$ cat config.mk
export PLATFORM = ihp-sg13g2
export DESIGN_NAME = multilane_ddr_serialiser
export DESIGN_NICKNAME = d
export VERILOG_FILES = /design/src/rtl/multilane_ddr_serialiser.sv
export SDC_FILE = /design/constraint.sdc
export NUM_CORES = 1
export LEC_CHECK = 0
export ABC_AREA = 1
export ABC_CLOCK_PERIOD_IN_PS = 1600
export BUFFER_PORTS_ARGS = -buffer_cell sg13g2_buf_2
export CORE_MARGIN = 22
export CORE_UTILIZATION = 55
export DETAILED_ROUTE_END_ITERATION = 6
export HOLD_SLACK_MARGIN = 0.1
export PLACE_DENSITY_LB_ADDON = 0.2
export SLEW_MARGIN = 20
export SYNTH_ARGS = -nofsm -noshare
export SYNTH_HDL_FRONTEND = slang
export SYNTH_SLANG_ARGS = --single-unit
$ cat constraint.sdc
create_clock -name clk -period 1.6 [get_ports clk]
set_input_delay 0.16 -clock clk [delete_from_list [all_inputs] [get_ports clk]]
set_output_delay 0.16 -clock clk [all_outputs]
set_load 0.01 [all_outputs]
$ cat src/rtl/multilane_ddr_serialiser.sv
// N-lane word serialiser: W_OUT bits per lane per clock, LSB first, from a shallow shared word FIFO.
// Idle-word substitution on underrun, per-lane polarity swap, registered true/complement outputs.
module multilane_ddr_serialiser #(
    parameter int unsigned N_LANES = 3,
    parameter int unsigned W_WORD  = 10,
    parameter int unsigned W_OUT   = 2,
    parameter int unsigned DEPTH   = 2
) (
    input  logic                      clk,
    input  logic                      rst_n,
    input  logic                      en,
    input  logic [N_LANES*W_WORD-1:0] in_data,
    input  logic                      in_valid,
    output logic                      in_ready,
    input  logic [N_LANES*W_WORD-1:0] idle_word,
    input  logic [N_LANES-1:0]        invert,
    output logic [N_LANES*W_OUT-1:0]  out_p,
    output logic [N_LANES*W_OUT-1:0]  out_n,
    output logic                      underflow
);
    localparam int unsigned BEATS = W_WORD / W_OUT;
    localparam int unsigned W_BUS = N_LANES * W_WORD;
    localparam int unsigned W_OB  = N_LANES * W_OUT;
    localparam int unsigned PW    = $clog2(BEATS);
    localparam int unsigned AW    = (DEPTH > 1) ? $clog2(DEPTH) : 1;
    localparam int unsigned CW    = $clog2(DEPTH + 1);
    localparam logic [PW-1:0] LAST_PH = PW'(BEATS - 1);
    localparam logic [AW-1:0] LAST_AD = AW'(DEPTH - 1);
    localparam logic [CW-1:0] FULL    = CW'(DEPTH);

    logic [W_BUS-1:0] mem_q [DEPTH];
    logic [AW-1:0]    wr_ptr_q, wr_ptr_d, rd_ptr_q, rd_ptr_d;
    logic [CW-1:0]    count_q, count_d;
    logic [PW-1:0]    phase_q, phase_d;
    logic [W_BUS-1:0] shift_q, shift_d;
    logic [W_OB-1:0]  out_p_q, out_p_d, out_n_q, out_n_d;
    logic             udf_pend_q, udf_pend_d;
    logic             underflow_q, underflow_d;
    logic             push, pop, load, empty;

    assign in_ready = (count_q != FULL);
    assign push     = in_valid && in_ready;
    assign load     = en && (phase_q == '0);
    assign empty    = (count_q == '0);
    assign pop      = load && !empty;

    assign out_p     = out_p_q;
    assign out_n     = out_n_q;
    assign underflow = underflow_q;

    always_comb begin
        wr_ptr_d = wr_ptr_q;
        rd_ptr_d = rd_ptr_q;
        count_d  = count_q;
        if (push) begin
            wr_ptr_d = (wr_ptr_q == LAST_AD) ? '0 : wr_ptr_q + AW'(1);
        end
        if (pop) begin
            rd_ptr_d = (rd_ptr_q == LAST_AD) ? '0 : rd_ptr_q + AW'(1);
        end
        if (push && !pop) begin
            count_d = count_q + CW'(1);
        end else if (pop && !push) begin
            count_d = count_q - CW'(1);
        end
    end

    // Underrun flag is delayed one extra cycle so it lines up with beat 0 of the idle word.
    always_comb begin
        phase_d     = '0;
        shift_d     = '0;
        out_p_d     = '0;
        out_n_d     = '0;
        udf_pend_d  = 1'b0;
        underflow_d = 1'b0;
        if (en) begin
            phase_d     = (phase_q == LAST_PH) ? '0 : phase_q + PW'(1);
            udf_pend_d  = load && empty;
            underflow_d = udf_pend_q;
            if (load) begin
                shift_d = empty ? idle_word : mem_q[rd_ptr_q];
            end else begin
                for (int unsigned l = 0; l < N_LANES; l++) begin
                    shift_d[l*W_WORD +: W_WORD] = shift_q[l*W_WORD +: W_WORD] >> W_OUT;
                end
            end
            for (int unsigned l = 0; l < N_LANES; l++) begin
                out_p_d[l*W_OUT +: W_OUT] = shift_q[l*W_WORD +: W_OUT] ^ {W_OUT{invert[l]}};
                out_n_d[l*W_OUT +: W_OUT] = ~(shift_q[l*W_WORD +: W_OUT] ^ {W_OUT{invert[l]}});
            end
        end
    end

    always_ff @(posedge clk) begin
        if (push) begin
            mem_q[wr_ptr_q] <= in_data;
        end
    end

    always_ff @(posedge clk or negedge rst_n) begin
        if (!rst_n) begin
            wr_ptr_q    <= '0;
            rd_ptr_q    <= '0;
            count_q     <= '0;
            phase_q     <= '0;
            shift_q     <= '0;
            out_p_q     <= '0;
            out_n_q     <= '0;
            udf_pend_q  <= 1'b0;
            underflow_q <= 1'b0;
        end else begin
            wr_ptr_q    <= wr_ptr_d;
            rd_ptr_q    <= rd_ptr_d;
            count_q     <= count_d;
            phase_q     <= phase_d;
            shift_q     <= shift_d;
            out_p_q     <= out_p_d;
            out_n_q     <= out_n_d;
            udf_pend_q  <= udf_pend_d;
            underflow_q <= underflow_d;
        end
    end

endmodule

* After elaboration in Yosys (flattened, before gate mapping)
Memory sizes are Yosys's and may differ from the RTL's.
Cells that the tools add are included.
** Storage, ports and cells
- Register bits after elaboration :: 51
- RAM bits :: 60
- Output and inout bits :: 14
- Word-level logic and storage cells :: 50
- Memories kept :: 1
** Memories
- mem_q :: depth 2, bits a word 30, read ports 1, clocked after memory_dff 0, write ports 1, line 31 : logic [W_BUS-1:0] mem_q [DEPTH];
** Operators by class
- $add $sub $neg :: 5
- Equal/unequal tests :: 2
- Mux-type cells :: 15
- Bitwise gates (word level) :: 6
- Reduce and logical (&&, ||, !) cells :: 12
** Operator list (number)
- 2-to-1 mux 30 bit :: 3
- 2-to-1 mux 6 bit :: 2
- logical AND 1 bit :: 6
- 2-to-1 mux 1 bit :: 6
- 2-to-1 mux 3 bit :: 2
- inverter 2 bit :: 3
- XOR 2 bit :: 3
- 2-to-1 mux 2 bit :: 2
- adder 3 x 1 -> 3 bit, second input constant :: 1
- equality test 3 bit, second input constant :: 1
- zero test 1 bit :: 3
- zero test 3 bit :: 1
- adder 1 bit, second input constant :: 2
- adder 2 x 1 -> 2 bit, second input constant :: 1
- zero test 2 bit :: 1
- != test 2 bit, second input constant :: 1
- nonzero test 2 bit :: 1
- subtractor 2 x 1 -> 2 bit, second input constant :: 1

* Logic depth before layout (Yosys ltp)
Gate-level depths: netlist (run 1).
- Depth after elaboration :: 6
- Depth in mapped cells :: 10
- Gate-level depth less buffers :: 8

* Worst setup path after synthesis (run 1)
OpenSTA, ideal clock, no wires.
- Path kind :: register to register
- Start :: reg count_q[0]
- End :: reg shift_q[17]
- Arrival :: 756 ps
- Data required time :: 1475 ps
- Setup slack :: 720 ps
- Cell stages (with the launch flop) :: 10
- Period minus slack after synthesis :: 880 ps
- Cell sequence :: dfrbpq_1 > nor2_2 > buf_8 > inv_8 > nand3_1 > buf_4 > buf_16 > a21oi_2 > nor2_1 > nor2_1
** On the way
- Cells in the longest elaborated chain, start to end :: 4
** Ends and longest elaborated chain
- from (decl) :: line 33 : logic [CW-1:0] count_q, count_d;
- from (signal assigned) :: line 114 : count_q <= count_d;
- zero test 2 bit :: line 44 : assign empty = (count_q == '0);
- 2-to-1 mux 30 bit :: line 81 : shift_d = empty ? idle_word : mem_q[rd_ptr_q];
- 2-to-1 mux 30 bit :: line 80 : if (load) begin
- 2-to-1 mux 30 bit :: line 76 : if (en) begin
- net shift_d[17] :: line 35 : logic [W_BUS-1:0] shift_q, shift_d;
- to (signal assigned) :: line 116 : shift_q <= shift_d;
- to (decl) :: line 35
The timed path passes the listed nets, and every way through them passes these cells.
A chain may end at the register's enable or synchronous reset.

* Worst setup path after layout (run 1)
- Start :: reg count_q[0]
- End :: mem mem_q[0][20] (netlist bit)
** On the way
- Cells in the longest elaborated chain, start to end :: 4
** Ends and longest elaborated chain
- != test 2 bit :: line 41 : assign in_ready = (count_q != FULL);
- logical AND 1 bit :: line 42 : assign push = in_valid && in_ready;
- 2-to-1 mux 1 bit :: line 95 : if (push) begin
- 2-to-1 mux 1 bit (not written as such) :: line 96 : mem_q[wr_ptr_q] <= in_data;
- to (decl) :: line 31
No other way between the ends.

==> reports/qor.tcl, run 1 <==
set qor(first_global_vias) 4563
set qor(biggest_area_consumer_among_synthesized_cells) {sg13g2_dfrbpq_1}
set qor(antenna_cells) 0
set qor(syn_avg_cell_area_sq_um) 16.5
set qor(power_leakage_nw) 418
set qor(timing.max_cap.violations) 0
set qor(final_layout_size_suffix_gt1_share_pct) 17.8
set qor(htree_levels) 4
set qor(route.final.wire_length_um) 17800
set qor(cp-start-kind) {flip-flop}
set qor(power_per_cell_area_mw_per_mm2) 728
set qor(achievable-frequency_ghz) 0.751
set qor(grt_setup_unrepaired) {false}
set qor(floorplan.initialDensity_pct) 55.6
set qor(worst_slack_ns) 0.268
set qor(max_slew.worst_pin.slew_ns) 0.312
set qor(layout.cells.non_filler) 837
set qor(finalSetupViolCount) 0
set qor(placement.setup.worst_slack_ns) 0.311
set qor(synth.area.top_cells) {sg13g2_dfrbpq_1, sg13g2_nand2_1, sg13g2_o21ai_1}
set qor(fill_cells) 850
set qor(detail_route.drc_violations) 0
set qor(clockBufferDepth) 2
set qor(finalCritPeriodShare_pct) 83.2
set qor(port-buffer-count) 80
set qor(clk-insertion-delay-late_ns) 0.34
set qor(hold_class) {in -> reg}
set qor(ios) 81
set qor(first_pass_grt_wire_length_um) 28700
set qor(core_area_sq_mm) 0.0176
set qor(cts_tree) {built}
set qor(floorplan.die_area_sq_mm) 0.0315
set qor(tritoncts.num_buffers) 17
set qor(root_buffer_selected_by_cts) {sg13g2_buf_4}
set qor(clock_tree_sinks) 111
set qor(pin_count_of_the_biggest_net_entering_global_routing) 17
set qor(synth-seq-cells) 111
set qor(fp.dieW_um) 177
set qor(data_required_time_at_the_worst_endpoint_ns) 1.80
set qor(failed_checks) {fanout limit}
set qor(drv_fanout) 1
set qor(run_status) {finished with violations}
set qor(r2r_setup_slk_ns) 0.27
set qor(slew_headroom_pct) 87.6
set qor(final_max_slew_viol_count) 0
set qor(detailedPlacementHpwl_um) 13500
set qor(arrival_ns) 1.53
set qor(final_hold_viol_count) 0
set qor(dp.cells) 755
set qor(synth_sequential_area_ratio_pct) 55.6
set qor(routed-via-count) 4258
set qor(detailedRoute.firstIterationViolations) 155
set qor(yosys.cell_types.count) 26
set qor(final.setup.tns_ns) 0
set qor(ir_worst_vdd_mv) 19.8
set qor(viasPerCell) 5.09
set qor(floorplan.die.height_um) 177
set qor(cts.reportedPaths.clkPinSlew_ns) 0.04
set qor(syn2layout_area_growth_pct) 24.3
set qor(most_frequent_cell_after_synthesis) {sg13g2_nand2_1}
set qor(nWellTaps) 0
set qor(power.total_mw) 8.85
set qor(gr-total-overflow) 0
set qor(placement_rows) 35
set qor(timing.clock.skew_ns) 0.00382
set qor(crit_fanout) 8
set qor(postRouteAntennaNets) 0
set qor(post-route-min-period_ns) 1.33
set qor(track_usage_pct) 7.96
set qor(postCtsResizedCells) 0
set qor(wl_per_cell_um) 21.2
set qor(yosysTopAreaCellShare_pct) 55.6
set qor(synth_area_sq_mm) 0.00978
set qor(routabilityCongestion) 0.526
set qor(crit_path_end_kind) {flip-flop}
set qor(fin_nets) 905
set qor(detailedRoute.firstPassIterationCount) 4
set qor(antenna_violations_before_repair) 0
set qor(dpl-instance-area_sq_mm) 0.0107
set qor(stdcell_area_sq_mm) 0.0122
set qor(synth-main-ff-cell) {sg13g2_dfrbpq_1}
set qor(syn-instance-count) 592
set qor(post_synth_most_frequent_cells) {sg13g2_nand2_1, sg13g2_dfrbpq_1, sg13g2_o21ai_1}
set qor(timing.setup.critical_path_class) {reg -> reg}
set qor(ys.warnings.count) 1
-- final cells by class --
cell class	count	area [sq um]	share of cell area, %
clock inverter	1	5.44	0.0448
inverter	41	274	2.25
timing repair buffer	203	2210	18.2
multi-input combinational	404	3400	28.0
tie	60	435	3.58
clock buffer	17	392	3.22
sequential	111	5440	44.7
-- power by group --
part | internal, mW | switching, mW
clock network | 0.757 | 0.637
registers | 5.09 | 0.305
logic | 0.844 | 1.22
-- cells by family (layout without fill, tap and decap cells) --
| logic type | Yosys count | count (layout) | share of synthesized area (%) |
|---|---|---|---|
| compound gates | 81 | 81 | 7.68 |
| buf+inv | 76 | 262 | 9.52 |
| xor+xnor | 9 | 9 | 1.34 |
| simple gates | 314 | 314 | 25.8 |
| flops | 111 | 111 | 55.6 |
| other cells | 1 | 60 | 0.0742 |
-- routing by layer --
metal	wire length [um]	GRT usage, %
Metal5	0	0
Metal4	212	0
Metal3	7650	12.3
Metal2	9910	20.6
-- what timing repair did --
item	in CTS	in global routing
hold endpoints to repair	107	1
hold buffers	63	1
setup buffers	0	0
-- sequential cells by signal, indices dropped and copies added (netlist names) --
name        cells
phase_q         3
count_q         2
mem_q          60
udf_pend_q      1
wr_ptr_q        1
shift_q        30
out_p           6
rd_ptr_q        1
underflow       1
out_n           6
-- final timing paths --
check	from	to	cells after the start
worst max-delay path	count_q[0]	mem_q[0][20]	8
worst max register to register	count_q[0]	mem_q[0][20]	8
max in group asynchronous	rst_n	shift_q[10]	4
worst min-delay path	idle_word[15]	shift_q[15]	5
worst min register to register	udf_pend_q	underflow	2
min in group asynchronous	rst_n	out_n[4]	2
-- critical path, stage by stage (launching register included) --
cell and delay (ns):
sg13g2_dfrbpq_1 0.24, sg13g2_inv_2 0.06, sg13g2_nand2_2 0.04, sg13g2_nand2_2 0.08, sg13g2_inv_2 0.05, sg13g2_nand2b_1 0.21
sg13g2_buf_1 0.21, sg13g2_buf_1 0.17, sg13g2_o21ai_1 0.13
-- cell usage in the layout (no fill, tap or decap), types with 16 or more instances in the layout --
cell type	netlist	final
sg13g2_tiehi	1	60
sg13g2_nand3_1	28	28
sg13g2_dlygate4sd3_1	0	64
sg13g2_nand2_1	189	189
sg13g2_nor2_1	39	39
sg13g2_nor2_2	20	20
sg13g2_buf_2	4	82
sg13g2_inv_1	31	32
sg13g2_buf_1	3	56
sg13g2_buf_8	11	16
sg13g2_o21ai_1	66	66
sg13g2_dfrbpq_1	111	111
-- per-stage QoR --
stage	utilization (%)	hold slack (ns)
finish	69.1	0.121
global route	69.1	0.115
CTS	69.0	0.106
detailed placement	60.9	0.249
global placement	60.9	0.247
floorplan	-	0.240
No activity file was read; power rests on OpenSTA's default activity.
==> run 2: changes to the inputs <==
--- a/config.mk
+++ b/config.mk
@@ -6,7 +6,7 @@
 export NUM_CORES = 1
 export LEC_CHECK = 0
 export ABC_AREA = 1
-export ABC_CLOCK_PERIOD_IN_PS = 1600
+export ABC_CLOCK_PERIOD_IN_PS = 1400
 export BUFFER_PORTS_ARGS = -buffer_cell sg13g2_buf_2
 export CORE_MARGIN = 22
 export CORE_UTILIZATION = 55
==> constraint.sdc (replaced) <==
create_clock -name clk -period 1.4 [get_ports clk]
set_input_delay 0.14 -clock clk [delete_from_list [all_inputs] [get_ports clk]]
set_output_delay 0.14 -clock clk [all_outputs]
set_load 0.01 [all_outputs]
==> run 2 against run 1 <==
The run still ends with fanout limit unresolved. Sequential power grew 14%. Worst hold slack gained 0.14 ns. Clock power grew 14%. Critical endpoint is now mem_q[1][20].
==> reports/qor.tcl, run 2 (synthesized netlist as in run 1, its figures left out) <==
set qor(run_status) {finished with violations}
set qor(failed_checks) {fanout limit}
set qor(postRouteAntennaNets) 0 ;# unchanged
set qor(finalCritPeriodShare_pct) 85.8 ;# +2.5 points
set qor(port-buffer-count) 80 ;# unchanged
set qor(final_hold_viol_count) 0 ;# unchanged
set qor(clockBufferDepth) 2 ;# unchanged
set qor(grt_setup_unrepaired) {false}
set qor(power_leakage_nw) 415 ;# -0.95%
set qor(detail_route.drc_violations) 0 ;# unchanged
set qor(detailedRoute.firstIterationViolations) 135 ;# -13%
set qor(largestRegisters) {mem_q: 60 flops, shift_q: 30 flops}
set qor(cts.reportedPaths.clkPinSlew_ns) 0.04 ;# about the same
set qor(layout.cells.non_filler) 841 ;# +0.48%
set qor(layout_commonest_cell) {sg13g2_nand2_1}
set qor(antenna_cells) 0 ;# unchanged
set qor(largest_register_ff_count) 60 ;# unchanged
set qor(floorplan.die_area_sq_mm) 0.0315 ;# unchanged
set qor(syn2layout_area_growth_pct) 25.5
set qor(wl_metal3_um) 7330 ;# -4.1%
set qor(cp-start-kind) {flip-flop}
set qor(data_required_time_at_the_worst_endpoint_ns) 1.60 ;# -0.20 ns
set qor(worst_slack_ns) 0.199 ;# -0.0687 ns
set qor(placement_rows) 35 ;# unchanged
set qor(max_slew.worst_pin.slew_ns) 0.270 ;# -0.0419 ns
set qor(track_usage_pct) 7.86 ;# -0.098 points
set qor(worst-r2r-cell-count) 8 ;# unchanged
set qor(hold_class) {reg -> reg}
set qor(detailedRoute.firstPassIterationCount) 4 ;# unchanged
set qor(first_global_vias) 4593 ;# +0.66%
set qor(fp.dieW_um) 177 ;# unchanged
set qor(dpl-instance-area_sq_mm) 0.0108 ;# +0.64%
set qor(final.setup.tns_ns) 0 ;# unchanged
set qor(achievable-frequency_ghz) 0.833 ;# +11%
set qor(ir_worst_vdd_mv) 14.5 ;# -27%
set qor(htree_levels) 4 ;# unchanged
set qor(final_max_slew_viol_count) 0 ;# unchanged
set qor(routabilityCongestion) 0.518 ;# -1.5%
set qor(detailedPlacementHpwl_um) 13200 ;# -1.8%
set qor(fin_nets) 909 ;# +0.44%
set qor(route.final.wire_length_um) 17500 ;# -1.5%
set qor(ios) 81 ;# unchanged
set qor(crit_path_top_delay_cell) {sg13g2_dfrbpq_1}
set qor(drv_fanout) 1 ;# unchanged
set qor(viasPerCell) 5.15 ;# +1.3%
set qor(finalSetupViolCount) 0 ;# unchanged
set qor(power_per_cell_area_mw_per_mm2) 829 ;# +14%
set qor(crit_path_end_kind) {flip-flop}
set qor(metal2Wirelength_um) 9840 ;# -0.71%
set qor(root_buffer_selected_by_cts) {sg13g2_buf_4}
set qor(crit_fanout) 8 ;# unchanged
set qor(floorplan.die.height_um) 177 ;# unchanged
set qor(wl_per_cell_um) 20.8 ;# -1.9%
set qor(post-route-min-period_ns) 1.20 ;# -0.131 ns
set qor(core_area_sq_mm) 0.0176 ;# unchanged
set qor(commonest_cells_after_routing_fill_and_taps_aside) {sg13g2_nand2_1, sg13g2_dfrbpq_1, sg13g2_buf_2, sg13g2_dlygate4sd3_1, sg13g2_o21ai_1}
set qor(gr-total-overflow) 0 ;# unchanged
set qor(detailroute.wirelength.metal4_um) 332 ;# +57%
set qor(tritoncts.num_buffers) 17 ;# unchanged
set qor(stdcell_area_sq_mm) 0.0123 ;# +0.97%
set qor(routed-via-count) 4335 ;# +1.8%
set qor(nWellTaps) 0 ;# unchanged
set qor(list_of_cells_traversed_by_the_critical_path) {inv_2, nand2_2, nand2_2, inv_2, nand2_1, buf_2, buf_1, o21ai_1}
set qor(timing.max_cap.violations) 0 ;# unchanged
set qor(cts_tree) {built}
set qor(regMostFlops) {mem_q}
set qor(dp.cells) 756 ;# +0.13%
set qor(timing.setup.critical_path_class) {reg -> reg}
set qor(antenna_violations_before_repair) 0 ;# unchanged
set qor(floorplan.initialDensity_pct) 55.6 ;# unchanged
set qor(first_pass_grt_wire_length_um) 28500 ;# -0.80%
set qor(postLayoutCoreUtil_pct) 69.8 ;# +0.67 points
set qor(pin_count_of_the_biggest_net_entering_global_routing) 17 ;# unchanged
set qor(placement.setup.worst_slack_ns) 0.190 ;# -0.121 ns
set qor(clk-insertion-delay-late_ns) 0.34 ;# about the same
set qor(max_stage_delay_ns) 0.24 ;# about the same
set qor(final_layout_size_suffix_gt1_share_pct) 19.0 ;# +1.2 points
set qor(hold-path-cell-count) 2 ;# -3
set qor(clock_tree_sinks) 111 ;# unchanged
set qor(slew_headroom_pct) 89.2 ;# +1.7 points
set qor(arrival_ns) 1.40 ;# -0.13 ns
set qor(timing.clock.skew_ns) 0.00260 ;# -0.00122 ns
==> run 2: cell count changes in the layout (fill, tap and decap cells not counted) <==
cell | before | now
sg13g2_buf_1 | 56 | 46
sg13g2_buf_2 | 82 | 87
sg13g2_dlygate4sd3_1 | 64 | 67
sg13g2_buf_8 | 16 | 17
sg13g2_buf_4 | 2 | 7
==> run 2: worst paths after layout <==
| path | start | to | slack [ns] |
|---|---|---|---|
| worst min register to register | udf_pend_q | underflow | 0.26 |
| worst max register to register | count_q[0] | mem_q[1][20] | 0.20 |
| max in group asynchronous | rst_n | shift_q[16] | 0.57 |
| worst max-delay path | count_q[0] | mem_q[1][20] | 0.20 |
| worst min-delay path | udf_pend_q | underflow | 0.26 |
| min in group asynchronous | rst_n | out_n[4] | 0.40 |
==> run 2: metal layers <==
| metal | vias up | GRT usage (%) | part of all wire (%) |
|---|---|---|---|
| Metal5 | - | 0 | 0 |
| Metal4 | 0 | 0 | 1.9 |
| Metal3 | 56 | 11.7 | 42 |
| Metal2 | 1906 | 20.9 | 56 |
| Metal1 | 2373 | - | - |
==> run 2: cell type report <==
type,instances,area [sq um]
Clock buffer,17,392
Clock inverter,1,5.44
Fill cell,853,5310
Inverter,41,274
Multi-Input combinational cell,404,3400
Sequential cell,111,5440
Tie cell,60,435
Timing Repair Buffer,207,2330
==> run 2: worst max-delay path: cells and delay by family, from the launching register on <==
family,cells,cell delay [ns]
buffers and inverters,4,0.44
and+or+nand+nor,3,0.26
DFF,1,0.24
AOI/OAI and AO/OA,1,0.12
==> run 2: timing repair <==
item	in CTS	in global routing
setup buffers	0	0
gates resized for setup	0	0
endpoints found under the hold margin	109	0
hold buffers	67	0
==> run 2: report_power, final <==
part | total (mW) | switching (mW) | internal (mW)
logic | 2.44 | 1.41 | 1.03
registers | 6.16 | 0.343 | 5.82
clock network | 1.58 | 0.712 | 0.865
==> run 2: through the flow <==
step           hold slack (ns)  power, mW
3_3_place_gp             0.244       8.42
3_5_place_dp             0.247       8.52
6_report                 0.258       10.2
2_1_floorplan            0.237       7.99
4_1_cts                  0.257       10.2
5_1_grt                  0.281       10.7
==> run 3: changes to the inputs <==
--- a/config.mk
+++ b/config.mk
@@ -6,10 +6,10 @@
 export NUM_CORES = 1
 export LEC_CHECK = 0
 export ABC_AREA = 1
-export ABC_CLOCK_PERIOD_IN_PS = 1400
+export ABC_CLOCK_PERIOD_IN_PS = 1100
 export BUFFER_PORTS_ARGS = -buffer_cell sg13g2_buf_2
 export CORE_MARGIN = 22
-export CORE_UTILIZATION = 55
+export CORE_UTILIZATION = 52
 export DETAILED_ROUTE_END_ITERATION = 6
 export HOLD_SLACK_MARGIN = 0.1
 export PLACE_DENSITY_LB_ADDON = 0.2
==> constraint.sdc (replaced) <==
create_clock -name clk -period 1.1 [get_ports clk]
set_input_delay 0.11 -clock clk [delete_from_list [all_inputs] [get_ports clk]]
set_output_delay 0.11 -clock clk [all_outputs]
set_load 0.01 [all_outputs]
==> run 3 against run 2 <==
The flow still finishes with violations (fanout limit). Largest power group unchanged. Register-to-register slack lost 0.15 ns. Highest routed layer unchanged. Power grew 28%. Critical path depth grew 1. Critical endpoint is now shift_q[14]. Flip-flop and latch count is the same. Final cell count grew 0.83%.
==> reports/qor.tcl, run 3 (synthesized netlist as in run 1, its figures left out) <==
set qor(run_status) {finished with violations}
set qor(failed_checks) {fanout limit}
set qor(max_slew.worst_pin.slew_ns) 0.209 ;# -0.0611 ns
set qor(gr-total-overflow) 0 ;# unchanged
set qor(critical_path.reg2reg.endpoint) {shift_q[14]}
set qor(hold_class) {reg -> reg}
set qor(cts_tree) {built}
set qor(grt_setup_unrepaired) {true}
set qor(regToRegStartpoint) {phase_q[0]}
set qor(fp.dieW_um) 181 ;# +2.1%
set qor(timing.max_cap.violations) 0 ;# unchanged
set qor(finalCritPeriodShare_pct) 95.2 ;# +9.4 points
set qor(pin_count_of_the_biggest_net_entering_global_routing) 17 ;# unchanged
set qor(ir_worst_vdd_mv) 22.5 ;# +56%
set qor(track_usage_pct) 7.47 ;# -0.39 points
set qor(layout_commonest_cell) {sg13g2_nand2_1}
set qor(fin_nets) 916 ;# +0.77%
set qor(arrival_ns) 1.27 ;# -0.13 ns
set qor(ios) 81 ;# unchanged
set qor(power_leakage_nw) 471 ;# +14%
set qor(clockBufferDepth) 2 ;# unchanged
set qor(final_layout_size_suffix_gt1_share_pct) 21.6 ;# +2.6 points
set qor(power_per_cell_area_mw_per_mm2) 1050 ;# +27%
set qor(placement_rows) 36 ;# +2.9%
set qor(drv_fanout) 1 ;# unchanged
set qor(antenna_violations_before_repair) 0 ;# unchanged
set qor(detailedRoute.firstIterationViolations) 170 ;# +26%
set qor(antenna_cells) 0 ;# unchanged
set qor(worst_slack_ns) 0.0527 ;# -0.147 ns
set qor(htree_levels) 4 ;# unchanged
set qor(port-buffer-count) 80 ;# unchanged
set qor(final_max_slew_viol_count) 0 ;# unchanged
set qor(crit_path_end_kind) {flip-flop}
set qor(worst-r2r-cell-count) 9 ;# +1
set qor(first_pass_grt_wire_length_um) 28600 ;# +0.53%
set qor(hold-path-cell-count) 2 ;# unchanged
set qor(floorplan.die_area_sq_mm) 0.0328 ;# +4.3%
set qor(largestRegisters) {mem_q: 60 flops, shift_q: 30 flops}
set qor(nWellTaps) 0 ;# unchanged
set qor(cts.reportedPaths.clkPinSlew_ns) 0.04 ;# about the same
set qor(timing.setup.critical_path_class) {reg -> reg}
set qor(postRouteAntennaNets) 0 ;# unchanged
set qor(detailedPlacementHpwl_um) 13500 ;# +2.3%
set qor(achievable-frequency_ghz) 0.955 ;# +15%
set qor(cp-start-kind) {flip-flop}
set qor(largest_register_ff_count) 60 ;# unchanged
set qor(detailedRoute.firstPassIterationCount) 4 ;# unchanged
set qor(route.final.wire_length_um) 17500 ;# about the same
set qor(hold_slack_ns) 0.262 ;# +0.00400 ns
set qor(first_global_vias) 4579 ;# -0.30%
set qor(min_from) {udf_pend_q}
set qor(floorplan.initialDensity_pct) 52.5 ;# -3.1 points
set qor(finalSetupViolCount) 0 ;# unchanged
set qor(clk-insertion-delay-late_ns) 0.34 ;# about the same
set qor(cts_setup_buffers) 0 ;# unchanged
set qor(slew_headroom_pct) 91.7 ;# +2.4 points
set qor(timing.clock.skew_ns) 0.00781 ;# +0.00521 ns
set qor(syn2layout_area_growth_pct) 26.8
set qor(post-route-min-period_ns) 1.05 ;# -0.153 ns
set qor(root_buffer_selected_by_cts) {sg13g2_buf_4}
set qor(regMostFlops) {mem_q}
set qor(clock_tree_sinks) 111 ;# unchanged
set qor(floorplan.die.height_um) 181 ;# +2.1%
set qor(routed-via-count) 4307 ;# -0.65%
set qor(final_hold_viol_count) 0 ;# unchanged
set qor(routabilityCongestion) 0.529 ;# +2.1%
set qor(viasPerCell) 5.08 ;# -1.5%
set qor(data_required_time_at_the_worst_endpoint_ns) 1.32 ;# -0.28 ns
set qor(min_to) {underflow}
set qor(wl_per_cell_um) 20.6 ;# -0.85%
set qor(crit_fanout) 8 ;# unchanged
set qor(core_area_sq_mm) 0.0186 ;# +5.8%
set qor(detail_route.drc_violations) 0 ;# unchanged
set qor(placement.setup.worst_slack_ns) -0.0198 ;# -0.210 ns
set qor(tritoncts.num_buffers) 17 ;# unchanged
set qor(r2r_setup_slk_ns) 0.05 ;# -0.15 ns
set qor(commonest_cells_after_routing_fill_and_taps_aside) {sg13g2_nand2_1, sg13g2_dfrbpq_1, sg13g2_buf_2, sg13g2_dlygate4sd3_1, sg13g2_o21ai_1}
[run 3: how the worst max path moves through the flow]
stage / from / endpoint / slack (ns) / cells past startpoint
final: phase_q[0] / shift_q[14] / 0.05 / 9
after global routing: phase_q[0] / shift_q[14] / -0.009 / 9
after CTS: phase_q[1] / shift_q[20] / 0.005 / 9
after detailed placement: phase_q[1] / shift_q[14] / -0.02 / 9
after global placement: count_q[0] / mem_q[1][3] / -0.0004 / 8
after floorplan: count_q[0] / shift_q[17] / 0.22 / 9
[run 3: cell type report]
class / instances / area, sq um
clock inverters: 1 / 5.44
flip-flops and latches: 111 / 5440
fillers: 946 / 6210
clock buffers: 17 / 392
inverters: 41 / 274
multi-input cells: 404 / 3410
tie cells: 60 / 435
repair buffers: 214 / 2440
[run 3: critical path: stages, from the launching register on]
cell	delay, ns
sg13g2_dfrbpq_1	0.21
sg13g2_inv_4	0.04
sg13g2_nand2_2	0.06
sg13g2_nor2_2	0.11
sg13g2_buf_4	0.14
sg13g2_buf_2	0.11
sg13g2_nand3_1	0.11
sg13g2_nand2_1	0.06
sg13g2_nor2_1	0.04
sg13g2_nor2_1	0.05
[run 3: timing repair]
item,in CTS,in global routing
gates cloned,0,0
endpoints found under the hold margin,112,0
gates resized for setup,6,20
setup endpoints to repair,15,68
pin swaps,0,1
hold buffers,67,0
[run 3: layer usage]
metal	wire length [um]	vias up	global-route usage, %
Metal5	0	-	0
Metal4	444	0	0
Metal3	7640	70	12.0
Metal2	9420	1849	18.7
Metal1	-	2388	-
[run 3: report_power, final]
group          total [mW]  switching, mW  internal [mW]
sequential           7.83          0.423           7.41
combinational        3.18           1.81           1.37
clock                2.00          0.902           1.10
[run 3: stage by stage]
stage	instances	TNS [ns]	area (sq um)	power, mW	util, %
2_1_floorplan	651	0	10200	10.2	-
3_3_place_gp	763	-0.000406	10800	10.7	58.2
3_5_place_dp	763	-0.0932	10800	10.8	58.2
4_1_cts	848	0	12300	13.0	66.3
5_1_grt	848	-0.0210	12400	13.7	66.6
6_report	848	0	12400	13.0	66.6
